This run uses the ASAP7 PDK with modified .lib files. The gates' delay, capacitance and power values were changed, so the results differ from those of the original ASAP7. The other PDK files (.lef, .gds, wire RC) are unchanged.

[config.mk]
export PLATFORM = asap7
export DESIGN_NAME = i2s_rx
export DESIGN_NICKNAME = d
export VERILOG_FILES = /design/src/rtl/i2s_pkg.sv /design/src/rtl/i2s_slot_counter.sv /design/src/rtl/i2s_rx.sv
export SDC_FILE = /design/constraint.sdc
export NUM_CORES = 1
export LEC_CHECK = 0
export BUFFER_PORTS_ARGS = -buffer_cell BUFx2_ASAP7_75t_R
export CAP_MARGIN = 20
export CORE_AREA = 1.5 1.5 15.9 16.1
export CORNER = TC
export DETAILED_ROUTE_END_ITERATION = 12
export DIE_AREA = 0 0 17.4 17.6
export PLACE_DENSITY = 0.54
export RECOVER_POWER = 50
export SLEW_MARGIN = 10
export SYNTH_ARGS = -nofsm -noshare
export SYNTH_HDL_FRONTEND = slang
export SYNTH_SLANG_ARGS = --single-unit
export TC_NLDM_LIB_FILES = /design/modified/asap7sc7p5t_AO_RVT_TT_nldm_211120.lib /design/modified/asap7sc7p5t_INVBUF_RVT_TT_nldm_220122.lib /design/modified/asap7sc7p5t_OA_RVT_TT_nldm_211120.lib /design/modified/asap7sc7p5t_SIMPLE_RVT_TT_nldm_211120.lib /design/modified/asap7sc7p5t_SEQ_RVT_TT_nldm_220123.lib
[constraint.sdc]
# times in ps, capacitances in fF
create_clock -name sclk -period 420 [get_ports sclk]
set_input_delay 21 -clock sclk [delete_from_list [all_inputs] [get_ports sclk]]
set_output_delay 21 -clock sclk [all_outputs]
set_load 3 [all_outputs]
[src/rtl/i2s_pkg.sv]
`default_nettype none
// ============================================================================
// Module   : i2s_pkg
// Brief    : Shared I2S constants: default slot length, channel codes and
//            the bit-counter width helper used by the I2S RX and TX blocks.
// Revision : 1.0 - initial release
// ============================================================================
package i2s_pkg;

  localparam int WORD_DEF = 32;

  typedef enum logic {
    CH_LEFT  = 1'b0,
    CH_RIGHT = 1'b1
  } ch_e;

  // Bit-counter width for a slot of 'word' sclk cycles; never zero-width.
  function automatic int cnt_width(input int word);
    return (word > 1) ? $clog2(word) : 1;
  endfunction

  localparam int CNT_W_DEF = cnt_width(WORD_DEF);

endpackage
`default_nettype wire

[src/rtl/i2s_slot_counter.sv]
`default_nettype none
// ============================================================================
// Module   : i2s_slot_counter
// Brief    : Tracks word-select: registered lrclk, edge detect, saturating
//            in-slot bit counter and the lock flag set on the first edge.
// Revision : 1.0 - initial release
// ============================================================================
module i2s_slot_counter
  import i2s_pkg::*;
#(
  parameter int WORD = WORD_DEF,
  parameter int CW   = cnt_width(WORD)
) (
  input  logic          sclk,
  input  logic          rst_n,
  input  logic          i_lrclk,
  output logic          o_lrclk_q,
  output logic          o_edge,
  output logic [CW-1:0] o_bit_cnt,
  output logic          o_locked
);

  localparam logic [CW-1:0] c_CNT_MAX = CW'(WORD - 1);

  logic          r_lrclk_q;
  logic          r_locked;
  logic [CW-1:0] r_bit_cnt;
  logic          w_edge;
  logic [CW-1:0] w_cnt_nxt;

  assign w_edge = i_lrclk ^ r_lrclk_q;

  // Counter restarts on every word-select edge and parks at WORD-1 on long slots.
  always_comb begin
    w_cnt_nxt = r_bit_cnt;
    if (w_edge) begin
      w_cnt_nxt = '0;
    end else if (r_bit_cnt != c_CNT_MAX) begin
      w_cnt_nxt = r_bit_cnt + 1'b1;
    end
  end

  always_ff @(posedge sclk or negedge rst_n) begin
    if (!rst_n) begin
      r_lrclk_q <= 1'b0;
      r_bit_cnt <= c_CNT_MAX;
      r_locked  <= 1'b0;
    end else begin
      r_lrclk_q <= i_lrclk;
      r_bit_cnt <= w_cnt_nxt;
      if (w_edge) begin
        r_locked <= 1'b1;
      end
    end
  end

  assign o_lrclk_q = r_lrclk_q;
  assign o_edge    = w_edge;
  assign o_bit_cnt = r_bit_cnt;
  assign o_locked  = r_locked;

endmodule
`default_nettype wire

[src/rtl/i2s_rx.sv]
`default_nettype none
// ============================================================================
// Module   : i2s_rx
// Brief    : Philips I2S slave receiver; delivers left/right samples as a pair.
//            Optional slot-length check enabled by I2S_RX_FRAME_CHECK_EN.
// Revision : 1.0 - initial release
// ============================================================================
module i2s_rx
  import i2s_pkg::*;
#(
  parameter int BITSIZE = 24,
  parameter int WORD    = WORD_DEF
) (
  input  logic               sclk,
  input  logic               rst_n,
  input  logic               lrclk,
  input  logic               sdata,
  output logic [BITSIZE-1:0] left_chan,
  output logic [BITSIZE-1:0] right_chan,
  output logic               valid,
  output logic               frame_err
);

  localparam int CW = cnt_width(WORD);

  logic               w_lrclk_q;
  logic               w_edge;
  logic               w_locked;
  logic [CW-1:0]      w_bit_cnt;
  logic [BITSIZE-1:0] w_capt;

  logic [BITSIZE-1:0] r_shreg;
  logic [BITSIZE-1:0] r_left_hold;
  logic               r_have_left;
  logic [BITSIZE-1:0] r_left;
  logic [BITSIZE-1:0] r_right;
  logic               r_valid;

  i2s_slot_counter #(
    .WORD (WORD),
    .CW   (CW)
  ) u_slot_counter (
    .sclk      (sclk),
    .rst_n     (rst_n),
    .i_lrclk   (lrclk),
    .o_lrclk_q (w_lrclk_q),
    .o_edge    (w_edge),
    .o_bit_cnt (w_bit_cnt),
    .o_locked  (w_locked)
  );

  // Word including this cycle's bit, so the edge-cycle LSB lands when BITSIZE==WORD.
  always_comb begin
    w_capt = r_shreg;
    for (int i = 0; i < BITSIZE; i++) begin
      if (int'(w_bit_cnt) == BITSIZE - 1 - i) begin
        w_capt[i] = sdata;
      end
    end
  end

  always_ff @(posedge sclk or negedge rst_n) begin
    if (!rst_n) begin
      r_shreg     <= '0;
      r_left_hold <= '0;
      r_have_left <= 1'b0;
      r_left      <= '0;
      r_right     <= '0;
      r_valid     <= 1'b0;
    end else begin
      r_valid <= 1'b0;
      if (!w_edge) begin
        r_shreg <= w_capt;
      end else begin
        r_shreg <= '0;
        if (w_locked) begin
          if (w_lrclk_q == CH_LEFT) begin
            r_left_hold <= w_capt;
            r_have_left <= 1'b1;
          end else if (r_have_left) begin
            r_left  <= r_left_hold;
            r_right <= w_capt;
            r_valid <= 1'b1;
          end
        end
      end
    end
  end

`ifdef I2S_RX_FRAME_CHECK_EN
  localparam logic [CW-1:0] c_CNT_MAX = CW'(WORD - 1);

  logic r_frame_err;

  always_ff @(posedge sclk or negedge rst_n) begin
    if (!rst_n) begin
      r_frame_err <= 1'b0;
    end else if (w_edge && w_locked && (w_bit_cnt != c_CNT_MAX)) begin
      r_frame_err <= 1'b1;
    end
  end

  assign frame_err = r_frame_err;
`else
  assign frame_err = 1'b0;
`endif

  assign left_chan  = r_left;
  assign right_chan = r_right;
  assign valid      = r_valid;

endmodule
`default_nettype wire

[asap7_excerpts/config.mk]
# Excerpt of asap7/config.mk
# The design's config.mk overrides what is set with ?=.
export DONT_USE_CELLS          = *x1p*_ASAP7* *xp*_ASAP7*
export DONT_USE_CELLS          += SDF* ICG*
export MIN_ROUTING_LAYER       ?= M2
export MIN_CLK_ROUTING_LAYER   ?= M4
export MAX_ROUTING_LAYER       ?= M7
[asap7_excerpts/tech.lef]
# Excerpt of asap7/lef/asap7_tech_1x_201209.lef
LAYER M2
  TYPE ROUTING ;
  DIRECTION HORIZONTAL ;
  WIDTH 0.018 ;
  PITCH 0.045 0.036 ;
END M2
LAYER M3
  TYPE ROUTING ;
  DIRECTION VERTICAL ;
  PITCH 0.036 ;
  WIDTH 0.018 ;
END M3
LAYER M4
  TYPE ROUTING ;
  DIRECTION HORIZONTAL ;
  PITCH 0.048 ;
  WIDTH 0.024 ;
END M4
LAYER M5
  TYPE ROUTING ;
  DIRECTION VERTICAL ;
  PITCH 0.048 ;
  WIDTH 0.024 ;
END M5
LAYER M6
  TYPE ROUTING ;
  DIRECTION HORIZONTAL ;
  PITCH 0.064 ;
  WIDTH 0.032 ;
END M6
LAYER M7
  TYPE ROUTING ;
  DIRECTION VERTICAL ;
  PITCH 0.064 ;
  WIDTH 0.032 ;
  TYPE ROUTING ;
  DIRECTION VERTICAL ;
END M7
# Excerpt of asap7/lef/asap7sc7p5t_28_R_1x_220121a.lef
SITE asap7sc7p5t
  CLASS CORE ;
  SIZE 0.054 BY 0.270 ;
END asap7sc7p5t
[asap7_excerpts/setRC.tcl]
# Excerpt of asap7/setRC.tcl
# Resistance in kohm and capacitance in fF, per um of wire. Final timing uses extracted values instead.
set_layer_rc -layer M2 -resistance 4.62311E-02 -capacitance 1.84542E-01
set_layer_rc -layer M3 -resistance 3.63251E-02 -capacitance 1.53955E-01
set_layer_rc -layer M4 -resistance 2.03083E-02 -capacitance 1.89434E-01
set_layer_rc -layer M5 -resistance 1.93005E-02 -capacitance 1.71593E-01
set_layer_rc -layer M6 -resistance 1.18619E-02 -capacitance 1.76146E-01
set_layer_rc -layer M7 -resistance 1.25311E-02 -capacitance 1.47030E-01
set_wire_rc -signal -resistance 3.23151E-02 -capacitance 1.73323E-01
set_wire_rc -clock -resistance 5.13971E-02 -capacitance 1.44549E-01
[asap7_excerpts/modified/cells.lib]
/* Modified .lib (not the original ASAP7 values) */
/* Excerpt of the modified library that the flow read. Cells: for some kinds of gate, the type with
   the most total area after synthesis of run 1. Some cells of the worst setup path after synthesis
   of run 1 are included. Some of that path's arcs have their delay table, with only the index
   points near the path's slews and loads. Of an arc's conditions, only those that set its delay on
   the path are kept. Further tables are examples, with their first few index points only. Units and
   nominal conditions, the same in each file, are given once. Other cells, attributes and tables are
   omitted. */
/* /design/modified/asap7sc7p5t_AO_RVT_TT_nldm_211120.lib (modified) */
library (asap7sc7p5t_AO_RVT_TT_nldm_211120) {
  delay_model : table_lookup;
  capacitive_load_unit (1,ff);
  leakage_power_unit : "1pW";
  time_unit : "1ps";
  voltage_unit : "1V";
  nom_voltage : 0.7;
  lu_table_template (delay_template_7x7_x1) {
    variable_1 : input_net_transition;
    variable_2 : total_output_net_capacitance;
  }
  cell (AO21x1_ASAP7_75t_R) {
    area : 0.08748;
    leakage_power () {
      value : 84.9331;
    }
    pin (Y) {
      direction : output;
      function : "(A1 * A2) + (B)";
    }
    pin (A1) {
      direction : input;
      capacitance : 0.494862;
    }
    pin (A2) {
      direction : input;
      capacitance : 0.507318;
    }
    pin (B) {
      direction : input;
      capacitance : 0.507956;
    }
  }
  cell (AO221x1_ASAP7_75t_R) {
    area : 0.1458;
    pin (Y) {
      direction : output;
      function : "(A1 * A2) + (B1 * B2) + (C)";
      timing () {
        related_pin : "B1";
        timing_sense : positive_unate;
        timing_type : combinational;
        when : "(A1 * !A2 * B2 * !C)";
        cell_fall (delay_template_7x7_x1) {
          index_1 ("20, 40");
          index_2 ("0.72, 1.44");
          values ( \
            "38.1962, 42.6323", \
            "45.3768, 49.8819" \
          );
        }
      }
    }
    pin (A1) {
      direction : input;
      capacitance : 0.42;
    }
    pin (A2) {
      direction : input;
      capacitance : 0.389469;
    }
    pin (B1) {
      direction : input;
      capacitance : 0.460874;
    }
    pin (B2) {
      direction : input;
      capacitance : 0.431609;
    }
    pin (C) {
      direction : input;
      capacitance : 0.428676;
    }
  }
}
/* /design/modified/asap7sc7p5t_INVBUF_RVT_TT_nldm_220122.lib (modified) */
library (asap7sc7p5t_INVBUF_RVT_TT_nldm_211120) {
  lu_table_template (delay_template_7x7_x1) {
    variable_1 : input_net_transition;
    variable_2 : total_output_net_capacitance;
  }
  cell (BUFx2_ASAP7_75t_R) {
    area : 0.0729;
    leakage_power () {
      value : 85.9484;
    }
    pin (Y) {
      direction : output;
      function : "A";
      timing () {
        related_pin : "A";
        timing_sense : positive_unate;
        timing_type : combinational;
        cell_rise (delay_template_7x7_x1) {
          index_1 ("5, 10, 20");
          index_2 ("1.44, 2.88");
          values ( \
            "14.2255, 17.0106", \
            "15.7187, 18.4453", \
            "18.4324, 21.1775" \
          );
        }
      }
    }
    pin (A) {
      direction : input;
      capacitance : 0.496879;
    }
  }
  cell (INVx1_ASAP7_75t_R) {
    area : 0.04374;
    leakage_power () {
      value : 34.2764;
    }
    pin (Y) {
      direction : output;
      function : "!A";
      timing () {
        related_pin : "A";
        timing_sense : negative_unate;
        timing_type : combinational;
        cell_rise (delay_template_7x7_x1) {
          index_1 ("5, 10, 20");
          index_2 ("0.72, 1.44");
          values ( \
            "6.76901, 9.64443", \
            "8.52537, 11.3836", \
            "11.3613, 14.9632" \
          );
        }
      }
    }
    pin (A) {
      direction : input;
      capacitance : 0.619928;
    }
  }
}
/* /design/modified/asap7sc7p5t_OA_RVT_TT_nldm_211120.lib (modified) */
library (asap7sc7p5t_OA_RVT_TT_nldm_211120) {
  lu_table_template (delay_template_7x7_x1) {
    variable_1 : input_net_transition;
    variable_2 : total_output_net_capacitance;
  }
  cell (OA21x2_ASAP7_75t_R) {
    area : 0.10206;
    leakage_power () {
      value : 119.141;
    }
    pin (Y) {
      direction : output;
      function : "(A1 * B) + (A2 * B)";
    }
    pin (A1) {
      direction : input;
      capacitance : 0.449294;
    }
    pin (A2) {
      direction : input;
      capacitance : 0.473762;
    }
    pin (B) {
      direction : input;
      capacitance : 0.46385;
    }
  }
  cell (OAI21x1_ASAP7_75t_R) {
    area : 0.11664;
    pin (Y) {
      direction : output;
      function : "(!A1 * !A2) + (!B)";
      timing () {
        related_pin : "B";
        timing_sense : negative_unate;
        timing_type : combinational;
        when : "(!A1 * A2)";
        cell_rise (delay_template_7x7_x1) {
          index_1 ("10, 20, 40");
          index_2 ("0.72, 1.44");
          values ( \
            "10.2634, 12.4542", \
            "13.5815, 16.5733", \
            "18.0666, 22.3289" \
          );
        }
      }
    }
    pin (A1) {
      direction : input;
      capacitance : 0.901044;
    }
    pin (A2) {
      direction : input;
      capacitance : 0.771523;
    }
    pin (B) {
      direction : input;
      capacitance : 1.01306;
    }
  }
}
/* /design/modified/asap7sc7p5t_SIMPLE_RVT_TT_nldm_211120.lib (modified) */
library (asap7sc7p5t_SIMPLE_RVT_TT_nldm_211120) {
  lu_table_template (delay_template_7x7_x1) {
    variable_1 : input_net_transition;
    variable_2 : total_output_net_capacitance;
  }
  power_lut_template (power_template_7x7_x1) {
    variable_1 : input_transition_time;
    variable_2 : total_output_net_capacitance;
  }
  cell (AND2x2_ASAP7_75t_R) {
    area : 0.08748;
    leakage_power () {
      value : 107.846;
    }
    pin (Y) {
      direction : output;
      function : "(A * B)";
      timing () {
        related_pin : "A";
        timing_sense : positive_unate;
        timing_type : combinational;
        cell_rise (delay_template_7x7_x1) {
          index_1 ("5, 10, 20");
          index_2 ("1.44, 2.88, 5.76");
          values ( \
            "23.3497, 27.6554, 35.1361", \
            "24.8052, 29.0979, 36.6074", \
            "27.5792, 31.8645, 39.3548" \
          );
        }
      }
      internal_power () {
        related_pin : "B";
        rise_power (power_template_7x7_x1) {
          index_1 ("5, 10, 20");
          index_2 ("1.44, 2.88, 5.76");
          values ( \
            "0.148832, 0.15557, 0.16247", \
            "0.145958, 0.152622, 0.159679", \
            "0.14078, 0.144647, 0.150802" \
          );
        }
      }
    }
    pin (A) {
      direction : input;
      capacitance : 0.405994;
    }
    pin (B) {
      direction : input;
      capacitance : 0.44211;
    }
  }
  cell (NAND2x1_ASAP7_75t_R) {
    area : 0.08748;
    leakage_power () {
      value : 51.0919;
    }
    pin (Y) {
      direction : output;
      function : "(!A) + (!B)";
      timing () {
        related_pin : "A";
        timing_sense : negative_unate;
        timing_type : combinational;
        cell_rise (delay_template_7x7_x1) {
          index_1 ("5, 10");
          index_2 ("0.72, 1.44");
          values ( \
            "10.896, 14.0084", \
            "12.6971, 15.9117" \
          );
        }
      }
      internal_power () {
        related_pin : "B";
        rise_power (power_template_7x7_x1) {
          index_1 ("5, 10");
          index_2 ("0.72, 1.44, 2.88");
          values ( \
            "0.222979, 0.231849, 0.239033", \
            "0.214207, 0.221157, 0.229195" \
          );
        }
      }
    }
    pin (A) {
      direction : input;
      capacitance : 0.861459;
    }
    pin (B) {
      direction : input;
      capacitance : 0.861588;
    }
  }
  cell (NOR2x1_ASAP7_75t_R) {
    area : 0.08748;
    leakage_power () {
      value : 53.3408;
    }
    pin (Y) {
      direction : output;
      function : "(!A * !B)";
      timing () {
        related_pin : "A";
        timing_sense : negative_unate;
        timing_type : combinational;
        cell_rise (delay_template_7x7_x1) {
          index_1 ("5, 10");
          index_2 ("0.72, 1.44");
          values ( \
            "12.4398, 16.2004", \
            "14.4552, 18.2454" \
          );
        }
      }
    }
    pin (A) {
      direction : input;
      capacitance : 0.670911;
    }
    pin (B) {
      direction : input;
      capacitance : 0.681511;
    }
  }
  cell (OR2x2_ASAP7_75t_R) {
    area : 0.08748;
    pin (Y) {
      direction : output;
      function : "(A) + (B)";
      timing () {
        related_pin : "B";
        timing_sense : positive_unate;
        timing_type : combinational;
        cell_fall (delay_template_7x7_x1) {
          index_1 ("40, 80, 160");
          index_2 ("1.44, 2.88");
          values ( \
            "35.2621, 38.9464", \
            "44.1543, 48.0032", \
            "56.2895, 60.4599" \
          );
        }
      }
    }
    pin (A) {
      direction : input;
      capacitance : 0.374971;
    }
    pin (B) {
      direction : input;
      capacitance : 0.385365;
    }
  }
  cell (OR4x1_ASAP7_75t_R) {
    area : 0.10206;
    pin (Y) {
      direction : output;
      function : "(A) + (B) + (C) + (D)";
      timing () {
        related_pin : "D";
        timing_sense : positive_unate;
        timing_type : combinational;
        cell_fall (delay_template_7x7_x1) {
          index_1 ("5, 10, 20");
          index_2 ("1.44, 2.88");
          values ( \
            "43.1895, 50.1843", \
            "44.2474, 51.2411", \
            "46.2458, 53.2388" \
          );
        }
      }
    }
    pin (A) {
      direction : input;
      capacitance : 0.441169;
    }
    pin (B) {
      direction : input;
      capacitance : 0.408373;
    }
    pin (C) {
      direction : input;
      capacitance : 0.405355;
    }
    pin (D) {
      direction : input;
      capacitance : 0.419752;
    }
  }
  cell (OR5x1_ASAP7_75t_R) {
    area : 0.11664;
    leakage_power () {
      value : 43.7886;
    }
    pin (Y) {
      direction : output;
      function : "(A) + (B) + (C) + (D) + (E)";
    }
    pin (A) {
      direction : input;
      capacitance : 0.382329;
    }
    pin (B) {
      direction : input;
      capacitance : 0.347554;
    }
    pin (C) {
      direction : input;
      capacitance : 0.346324;
    }
    pin (D) {
      direction : input;
      capacitance : 0.346791;
    }
    pin (E) {
      direction : input;
      capacitance : 0.374399;
    }
  }
  cell (TIEHIx1_ASAP7_75t_R) {
    area : 0.04374;
    leakage_power () {
      value : 0.613783;
    }
    pin (H) {
      direction : output;
      function : "1";
    }
  }
  cell (XNOR2x2_ASAP7_75t_R) {
    area : 0.16038;
    leakage_power () {
      value : 179.768;
    }
    pin (Y) {
      direction : output;
      function : "(A * B) + (!A * !B)";
      timing () {
        related_pin : "A";
        timing_sense : positive_unate;
        timing_type : combinational;
        when : "B";
        cell_rise (delay_template_7x7_x1) {
          index_1 ("5, 10, 20");
          index_2 ("1.44, 2.88");
          values ( \
            "25.6957, 30.0322", \
            "27.0505, 31.3865", \
            "29.6885, 34.0101" \
          );
        }
      }
    }
    pin (A) {
      direction : input;
      capacitance : 0.680859;
    }
    pin (B) {
      direction : input;
      capacitance : 0.658244;
    }
  }
}
/* /design/modified/asap7sc7p5t_SEQ_RVT_TT_nldm_220123.lib (modified) */
library (asap7sc7p5t_SEQ_RVT_TT_nldm_220123) {
  lu_table_template (delay_template_7x7) {
    variable_1 : input_net_transition;
    variable_2 : total_output_net_capacitance;
  }
  power_lut_template (passive_power_template_7x1) {
    variable_1 : input_transition_time;
  }
  cell (DFFASRHQNx1_ASAP7_75t_R) {
    area : 0.37908;
    leakage_power () {
      value : 132.735;
    }
    pin (QN) {
      direction : output;
      function : "IQN";
      timing () {
        related_pin : "CLK";
        timing_sense : non_unate;
        timing_type : rising_edge;
        cell_fall (delay_template_7x7) {
          index_1 ("5, 10");
          index_2 ("2.88, 5.76");
          values ( \
            "75.282, 90.3227", \
            "77.2188, 92.2594" \
          );
        }
      }
    }
    pin (CLK) {
      direction : input;
      capacitance : 0.398093;
      internal_power () {
        when : "(!D * !RESETN * !SETN * !QN)";
        rise_power (passive_power_template_7x1) {
          index_1 ("5, 10");
          values ( \
            "0.19492, 0.192799" \
          );
        }
      }
    }
    pin (D) {
      direction : input;
      capacitance : 0.483044;
    }
    pin (RESETN) {
      direction : input;
      capacitance : 0.636219;
    }
    pin (SETN) {
      direction : input;
      capacitance : 0.928327;
    }
    ff (IQN,IQNN) {
      clear : "!SETN";
      clocked_on : "CLK";
      next_state : "!D";
      preset : "!RESETN";
    }
  }
}
(results with the modified .lib)
; ---- Cells and area after synthesis of run 1, for the excerpt's cell types
[synth_cells_by_type]
columns = cell_type, n, area_um2
row1 = DFFASRHQNx1, 105, 39.803
row2 = NAND2x1, 41, 3.587
row3 = AND2x2, 38, 3.324
row4 = OA21x2, 32, 3.266
row5 = INVx1, 62, 2.712
row6 = AO21x1, 23, 2.012
row7 = NOR2x1, 20, 1.750
row8 = BUFx2, 18, 1.312
row9 = OAI21x1, 11, 1.283
row10 = OR5x1, 9, 1.050
row11 = OR4x1, 9, 0.919
row12 = OR2x2, 6, 0.525
row13 = AO221x1, 2, 0.292
row14 = XNOR2x2, 1, 0.160
row15 = TIEHIx1, 1, 0.044
row16 = types not in the excerpt (21), 84, 9.433
row17 = total, 462, 71.471

; ---- Slew, load and delay along the worst setup path after synthesis of run 1
; OpenSTA, ideal clock, no wires.
[synth_path_start]
path_type = register to register
launch_clock_arrival_ps = 0.0
[synth_arcs]
columns = cell_type, arc, edge_in_out, in_slew_ps, fanout, output_load_fF, arc_delay_ps
row1 = DFFASRHQNx1, CLK -> QN, rise -> fall, 0.0, 7, 4.67, 82.7
row2 = OR2x2, B -> Y, fall -> fall, 55.5, 5, 2.11, 40.4
row3 = OR4x1, D -> Y, fall -> fall, 15.7, 3, 1.71, 46.7
row4 = AO221x1, B1 -> Y, fall -> fall, 22.4, 1, 1.01, 40.9
row5 = OAI21x1, B -> Y, fall -> rise, 18.2, 1, 0.48, 12.0
[synth_path_end]
arrival_ps = 222.7
required_time_ps = 389.6
slack_ps = 166.9

(results with the modified .lib)
==> results_dict.tcl, run 1 <==
set metrics [dict create \
    route.m4.wl_um 79 \
    grt_overflow 0 \
    grt_use_total_pct 6.02 \
    cts_buffers 9 \
    gp_congestion 0.547 \
    drv_slew 0 \
    ctsResizeCount 0 \
    fp.dieH_um 17.6 \
    grt_pass1_wl_um 2330 \
    critical_path.max_fanout 16 \
    drive_gt1_share_pct 29.0 \
    synth.distinct_cells 36 \
    ys_warn_count 1 \
    drt_iter0_drc 166 \
    maxSlewHeadroom_pct 45.4 \
    fin_crit_ps 316 \
    ys_seq_area_share_pct 55.7 \
    worstPathArrival_ps 348 \
    clockBufferDepth 2 \
    die_w_um 17.4 \
    skew_ps 4.51 \
    final_antenna_net_count 0 \
    yosys.area.top_type "DFFASRHQNx1" \
    maxCapViolations 0 \
    n_fill_cell 1104 \
    io_buffer_count 52 \
    cts-root-buf "BUFx4" \
    final_nets 617 \
    cp.required_ps 452 \
    remaining_drc_errors 0 \
    syn_area_per_cell_um2 0.155 \
    dieArea_um2 306 \
    path_clk_slew_ps 23 \
    max_freq_mhz 3160 \
    via_per_inst 6.50 \
    start_util_pct 34.8 \
    synth_most_common_cell "DFFASRHQNx1" \
    grt_pass1_vias 4186 \
    dr.pass1.iters 4 \
    finalSetupTns_ps 0 \
    ys_top_cells_by_count "105 x DFFASRHQNx1, 62 x INVx1, 41 x NAND2x1" \
    diodes 0 \
    vias 4706 \
    min_path_type "in -> async" \
    yosys-top-cells-area "DFFASRHQNx1 56%, NAND2x1 5.0%, AND2x2 4.7%" \
    syn_inst 462 \
    dp_worst_setup_slack_ps 111 \
    worst_pin_slew_ps 175 \
    synthFlopType "DFFASRHQNx1" \
    synth_seq_cells 105 \
    clock-sinks 105 \
    criticalPathCategory "reg -> reg" \
    cts_setup_buffers 0 \
    setup_viol 0 \
    vdd_drop_max_v 0.00132 \
    cp-start-kind "register" \
    detail_route.wl_per_cell_um 2.05 \
    wl_m3_um 732 \
    boundaryPins 54 \
    coreArea_um2 206 \
    setup_ws_ps 104 \
    dp.final_hpwl_um 1010 \
    h-tree-depth 3 \
    netlist_area_um2 71.5 \
    status "finished clean" \
    rows 53 \
    wl_m2_um 630 \
    yosysTopAreaCellShare_pct 55.7 \
    cts_tree "built" \
    grt_max_degree 47 \
    hold_viol_final 0 \
    async_flop_share_pct 100 \
    leakage_nw 32.7 \
    power_density_nw_per_um2 5300 \
    worst_setup_path_end_kind "register" \
    clk_latency_ps 55 \
    min_period_over_period_pct 75.3 \
    drt_wl_total_um 1480 \
    whs_ps 4.20 \
    rsz0062_at_grt "no" \
    syn_to_final_growth_pct 16.4 \
]
-- critical path: stages, from the launching register on --
cell and delay, ps:
DFFASRHQNx1 116, INVx2 31, AND3x1 56, AO32x1 65, OAI21x1 24
-- power by group --
part           switching [mW]  total (mW)  internal [mW]  leakage [nW]
combinational          0.0756       0.118         0.0424          23.8
sequential             0.0118       0.177          0.165          7.51
clock                  0.0927       0.146         0.0529          1.35
total                   0.180       0.441          0.261          32.7
-- per-layer routing --
layer	part of all wire, %	vias to the layer above	global-route usage [%]
M1	-	1701	-
M2	42	2740	14.5
M3	49	220	11.8
M4	5.3	45	1.17
M5	2.8	0	1.93
M6	0	0	0
M7	0	-	0
-- registers in the layout, indices dropped and copies added, names as in the netlist --
name	count
u_slot_counter.o_lrclk_q	1
right_chan	24
valid	1
r_left_hold	24
left_chan	24
u_slot_counter.o_bit_cnt	5
u_slot_counter.o_locked	1
r_have_left	1
r_shreg	24
-- layout by cell type (no fill, tap or decap), types with 9 or more instances in the layout --
cell / instances
DFFASRHQNx1: 105
TIEHIx1: 105
INVx1: 62
BUFx2: 61
NAND2x1: 41
AND2x2: 38
OA21x2: 32
AO21x1: 23
NOR2x1: 20
AND3x1: 15
OAI21x1: 11
OR3x1: 10
OR5x1: 9
AOI22x1: 9
OR4x1: 9
BUFx4: 9
-- metrics by stage --
stage	util, %	power, mW	area [um^2]	cells
floorplan	-	0.270	76.0	566
global placement	39.5	0.299	81.1	702
detailed placement	39.5	0.300	81.1	702
CTS	40.5	0.445	83.3	724
global route	40.5	0.459	83.2	724
finish	40.5	0.441	83.2	724
-- path summary, 6_finish.rpt --
check / slack [ps] / startpoint / cells after the start / end
min in group sclk: 10 / lrclk / 4 / u_slot_counter.o_lrclk_q
max reg2reg: 104 / u_slot_counter.o_bit_cnt[1] / 4 / right_chan[17]
max in group asynchronous: 285 / rst_n / 4 / left_chan[12]
min: 4 / rst_n / 3 / r_shreg[0]
min reg2reg: 61 / r_have_left / 1 / r_have_left
max: 104 / u_slot_counter.o_bit_cnt[1] / 4 / right_chan[17]
-- logic make-up (layout without fill, tap and decap cells) --
family / after synthesis / count (layout) / share of synthesized area, %
compound gates: 102 / 102 / 15.9
other cells: 2 / 106 / 0.122
flops: 105 / 105 / 55.7
buf+inv: 95 / 147 / 7.71
xor+xnor: 2 / 2 / 0.449
simple gates: 156 / 156 / 20.2
-- what timing repair did --
action / CTS / global route
endpoints found under the hold margin: 40 / 0
hold buffers: 6 / 0
endpoints found under the setup margin: 0 / 0
-- final cells by class --
class                   instances  area [um^2]  area share (%)
repair buffers                 67         5.04            6.06
inverters                      64         2.83            3.40
flip-flops and latches        105         39.8            47.8
tie cells                     106         4.64            5.57
multi-input cells             260         26.1            31.3
clock inverters                 5        0.408           0.491
well taps                     106         3.09            3.72
clock buffers                  11         1.31            1.58
No activity file was read; power rests on OpenSTA's default activity.
==> run 2, diff against run 1 <==
--- a/config.mk
+++ b/config.mk
@@ -11,7 +11,7 @@
 export CORNER = TC
 export DETAILED_ROUTE_END_ITERATION = 12
 export DIE_AREA = 0 0 17.4 17.6
-export PLACE_DENSITY = 0.54
+export PLACE_DENSITY = 0.55
 export RECOVER_POWER = 50
 export SLEW_MARGIN = 10
 export SYNTH_ARGS = -nofsm -noshare
==> constraint.sdc (replaced) <==
# times in ps, capacitances in fF
create_clock -name sclk -period 255 [get_ports sclk]
set_input_delay 12.75 -clock sclk [delete_from_list [all_inputs] [get_ports sclk]]
set_output_delay 12.75 -clock sclk [all_outputs]
set_load 3 [all_outputs]
(results with the modified .lib)
==> results_dict.tcl, run 2 (same netlist as run 1, synthesis figures left out) <==
set metrics [dict create \
    crit_top_cell "OR3x1" \
    dp.cells 724 \
    worst_pin_slew_ps 166 \
    detail_route.wl_per_cell_um 1.92 \
    vdd_drop_max_v 0.00206 \
    diodes 0 \
    via_per_inst 6.25 \
    grt_pass1_vias 4295 \
    gp_congestion 0.554 \
    hold_viol_final 0 \
    maxCapViolations 0 \
    cp.required_ps 290 \
    route.m4.wl_um 100 \
    criticalPathCategory "reg -> reg" \
    leakage_nw 37.2 \
    final_area_um2 87.1 \
    grt_overflow 0 \
    cts_buffers 9 \
    h-tree-depth 3 \
    final_nets 656 \
    path_clk_slew_ps 23 \
    grt_use_total_pct 5.89 \
    coreArea_um2 206 \
    power_mw 0.730 \
    critical_path.max_fanout 8 \
    rsz0062_at_grt "yes" \
    worst_setup_path_end_kind "register" \
    setup_ws_ps 1.04 \
    drt_iter0_drc 144 \
    fin_cells 763 \
    dieArea_um2 306 \
    rows 53 \
    clk_latency_ps 54 \
    final_antenna_net_count 0 \
    fp.dieH_um 17.6 \
    boundaryPins 54 \
    min_path_type "in -> async" \
    cts_tree "built" \
    critical-path-max-stage-delay_ps 82 \
    maxSlewHeadroom_pct 48.0 \
    dp_worst_setup_slack_ps 2.27 \
    clock-sinks 105 \
    setup_viol 0 \
    cp-start-kind "register" \
    cp_cell_sequence "BUFx6f -> OR3x1 -> OR3x1 -> AOI22x1 -> AO21x2" \
    skew_ps 4.26 \
    grt_pass1_wl_um 2300 \
    clockBufferDepth 2 \
    fin_crit_ps 254 \
    die_w_um 17.4 \
    whs_ps 1.35 \
    start_util_pct 34.8 \
    wl_m3_um 704 \
    placed_area_um2 83.5 \
    grt_max_degree 51 \
    max_freq_mhz 3940 \
    power_density_nw_per_um2 8380 \
    status "finished clean" \
    cts-root-buf "BUFx4" \
    remaining_drc_errors 0 \
    syn_to_final_growth_pct 21.8 \
    min_period_over_period_pct 99.6 \
    vias 4766 \
    slowest_stage "DFFASRHQNx1" \
    io_buffer_count 52 \
    dr.pass1.iters 3 \
    dp.final_hpwl_um 1050 \
    wl_m2_um 615 \
    drt_wl_total_um 1460 \
    drv_slew 0 \
    drive_gt1_share_pct 33.9 \
    worstPathArrival_ps 289 \
    mostFrequentLayoutCells "105 x DFFASRHQNx1, 105 x TIEHIx1, 63 x BUFx2" \
]
-- run 2: cell count changes in the layout (fill, tap and decap cells not counted), sizes merged --
cell / previous run / this run
BUF: 78 / 116
INV: 69 / 70
-- run 2: what timing repair did --
action                                  CTS  global route
resized for setup                         0            10
endpoints found under the setup margin    0            31
hold buffers                              9             0
setup buffers                             0            13
endpoints found under the hold margin    29             0
-- run 2: layer usage --
metal	GRT usage [%]	share of wire, %	vias to the layer above
M6	0	0	0
M2	14.3	42	2689
M3	11.1	48	253
M5	2.03	3.1	0
M4	1.38	6.8	45
M1	-	-	1779
M7	0	0	-
-- run 2: critical path: cells and delay by family (launching register included) --
| family | cells | cell delay [ps] |
|---|---|---|
| AND/OR/NAND/NOR | 2 | 68 |
| buffers and inverters | 1 | 25 |
| flip-flops | 1 | 82 |
| AO/OA/AOI/OAI | 2 | 59 |
-- run 2: worst paths after layout --
check                                                    to                        start  slack, ps  cells past startpoint
worst max-delay path                          right_chan[8]  u_slot_counter.o_bit_cnt[0]          1                      5
worst min-delay path            u_slot_counter.o_bit_cnt[2]                        rst_n          1                      5
worst max register to register                right_chan[8]  u_slot_counter.o_bit_cnt[0]          1                      5
worst min register to register                  r_have_left                  r_have_left         59                      1
max in group asynchronous       u_slot_counter.o_bit_cnt[4]                        rst_n        180                      5
min in group sclk                               r_shreg[23]                        sdata         13                      3
-- run 2: area by class of cell --
class / instances / area [um^2]
Fill cell: 1067 / 118
Sequential cell: 105 / 39.8
Multi-Input combinational cell: 260 / 26.1
Timing Repair Buffer: 106 / 8.94
Tie cell: 106 / 4.64
Tap cell: 106 / 3.09
Inverter: 64 / 2.90
Clock buffer: 10 / 1.09
Clock inverter: 6 / 0.467
-- run 2: report_power, final --
part / total [mW] / switching (mW) / leakage (nW) / internal [mW]
Sequential: 0.289 / 0.0163 / 7.51 / 0.273
Combinational: 0.218 / 0.132 / 28.5 / 0.0864
Clock: 0.223 / 0.149 / 1.17 / 0.0738
Total: 0.730 / 0.297 / 37.2 / 0.433
-- run 2: metrics by stage --
stage               util (%)  TNS, ps
CTS                     41.7        0
finish                  42.4        0
global placement        40.6        0
global route            42.4    -11.8
floorplan                  -        0
detailed placement      40.6        0
==> run 3, diff against run 2 <==
--- a/config.mk
+++ b/config.mk
@@ -5,15 +5,15 @@
 export SDC_FILE = /design/constraint.sdc
 export NUM_CORES = 1
 export LEC_CHECK = 0
-export BUFFER_PORTS_ARGS = -buffer_cell BUFx2_ASAP7_75t_R
+export BUFFER_PORTS_ARGS = -buffer_cell BUFx4_ASAP7_75t_R
 export CAP_MARGIN = 20
-export CORE_AREA = 1.5 1.5 15.9 16.1
+export CORE_AREA = 0.8 0.8 15.2 15.4
 export CORNER = TC
 export DETAILED_ROUTE_END_ITERATION = 12
-export DIE_AREA = 0 0 17.4 17.6
+export DIE_AREA = 0 0 16 16.2
 export PLACE_DENSITY = 0.55
 export RECOVER_POWER = 50
-export SLEW_MARGIN = 10
+export SLEW_MARGIN = 40
 export SYNTH_ARGS = -nofsm -noshare
 export SYNTH_HDL_FRONTEND = slang
 export SYNTH_SLANG_ARGS = --single-unit
(results with the modified .lib)
==> results_dict.tcl, run 3 (same netlist as run 1, synthesis figures left out) <==
set metrics [dict create \
    placed_area_um2 85.0 \
    final_antenna_net_count 0 \
    path_clk_slew_ps 23 \
    drt_iter0_drc 88 \
    min_path_type "in -> reg" \
    route.m4.wl_um 84 \
    post-route-util_pct 41.8 \
    min_period_over_period_pct 102 \
    worst_setup_path_end_kind "register" \
    dr.pass1.iters 4 \
    whs_ps 3.39 \
    rows 54 \
    dieArea_um2 259 \
    vias 4644 \
    hold_viol_final 0 \
    cpLargestDelayFamily "flip-flops" \
    detail_route.wl_per_cell_um 1.88 \
    wl_m2_um 609 \
    violations "setup timing" \
    dp.final_hpwl_um 1000 \
    max_freq_mhz 3840 \
    via_per_inst 6.14 \
    cp_cell_sequence "INVx1 -> AND3x1 -> BUFx3 -> AO221x1 -> OAI21x1" \
    grt_overflow 0 \
    grt_pass1_wl_um 2290 \
    cp.buffers_inverters 2 \
    criticalPathCategory "reg -> reg" \
    wl_m3_um 683 \
    power_density_nw_per_um2 8330 \
    clk_latency_ps 54 \
    io_buffer_count 52 \
    fin_crit_ps 261 \
    fp.dieH_um 16.2 \
    remaining_drc_errors 0 \
    grt_max_degree 58 \
    syn_to_final_growth_pct 22.5 \
    final_nets 647 \
    worst_pin_slew_ps 81.0 \
    boundaryPins 54 \
    cp.required_ps 301 \
    cp-start-kind "register" \
    setup_ws_ps -5.71 \
    r2r_cells 5 \
    path_depth 5 \
    critical-path-max-stage-delay_ps 74 \
    dr.max_layer_used "M5" \
    final_area_um2 87.6 \
    worstPathArrival_ps 306 \
    mostFrequentLayoutCells "105 x DFFASRHQNx1, 105 x TIEHIx1, 61 x INVx1, 61 x BUFx4, 41 x NAND2x1" \
    slowest_stage "DFFASRHQNx1" \
    drive_gt1_share_pct 32.4 \
    drv_slew 0 \
    skew_ps 3.76 \
    setup_viol 5 \
    clockBufferDepth 2 \
    vdd_drop_max_v 0.00207 \
    diodes 0 \
    h-tree-depth 3 \
    grt_pass1_vias 4312 \
    cts_tree "built" \
    status "finished, violations left" \
    grt_use_total_pct 6.91 \
    critical_path.max_fanout 13 \
    drt_wl_total_um 1420 \
    cts-root-buf "BUFx4" \
    finalSetupTns_ps -9.34 \
    clock-sinks 105 \
    holdPathStages 4 \
    gp_congestion 0.564 \
    power_mw 0.729 \
    start_util_pct 34.1 \
    die_w_um 16 \
    leakage_nw 38.1 \
    rsz0062_at_grt "yes" \
    cts_buffers 9 \
    coreArea_um2 209 \
    maxSlewHeadroom_pct 74.7 \
    maxCapViolations 0 \
]
## run 3: what timing repair did
item,in CTS,in global routing
pin swaps,0,2
gates resized for setup,2,1
hold buffers,8,0
endpoints found under the setup margin,26,28
setup buffers,1,3
hold endpoints to repair,63,0
## run 3: layout make-up
type	count	area, um^2
Fill cell	1063	122
Sequential cell	105	39.8
Multi-Input combinational cell	260	26.1
Timing Repair Buffer	97	9.56
Tie cell	106	4.64
Tap cell	108	3.15
Inverter	64	2.84
Clock buffer	11	1.17
Clock inverter	5	0.350
## run 3: tightest hold or removal path, delay by kind of cell
kind | cells | cell delay [ps]
buf+inv | 4 | 63
## run 3: per-layer routing
metal | global-route usage, % | up-vias
M1 | - | 1761
M2 | 16.7 | 2637
M3 | 13.3 | 193
M4 | 1.77 | 53
M5 | 2.14 | 0
M6 | 0 | 0
M7 | 0 | -
## run 3: worst paths after layout
kind	start	end	slack, ps
max in group asynchronous	rst_n	left_chan[19]	114
worst min-delay path	lrclk	u_slot_counter.o_lrclk_q	3
worst max register to register	u_slot_counter.o_bit_cnt[2]	r_left_hold[0]	-6
min in group asynchronous	rst_n	r_have_left	6
worst min register to register	r_left_hold[0]	r_left_hold[0]	67
worst max-delay path	u_slot_counter.o_bit_cnt[2]	r_left_hold[0]	-6
## run 3: report_power, final
part / switching (mW) / total (mW) / internal [mW]
Sequential: 0.0168 / 0.289 / 0.273
Combinational: 0.129 / 0.222 / 0.0931
Clock: 0.144 / 0.218 / 0.0739
Total: 0.290 / 0.729 / 0.440
## run 3: per-stage QoR
step	worst slack [ps]	instances
finish	-5.71	756
global route	-10.2	756
global placement	-2.47	726
detailed placement	-6.32	726
floorplan	1.86	566
CTS	-2.34	751
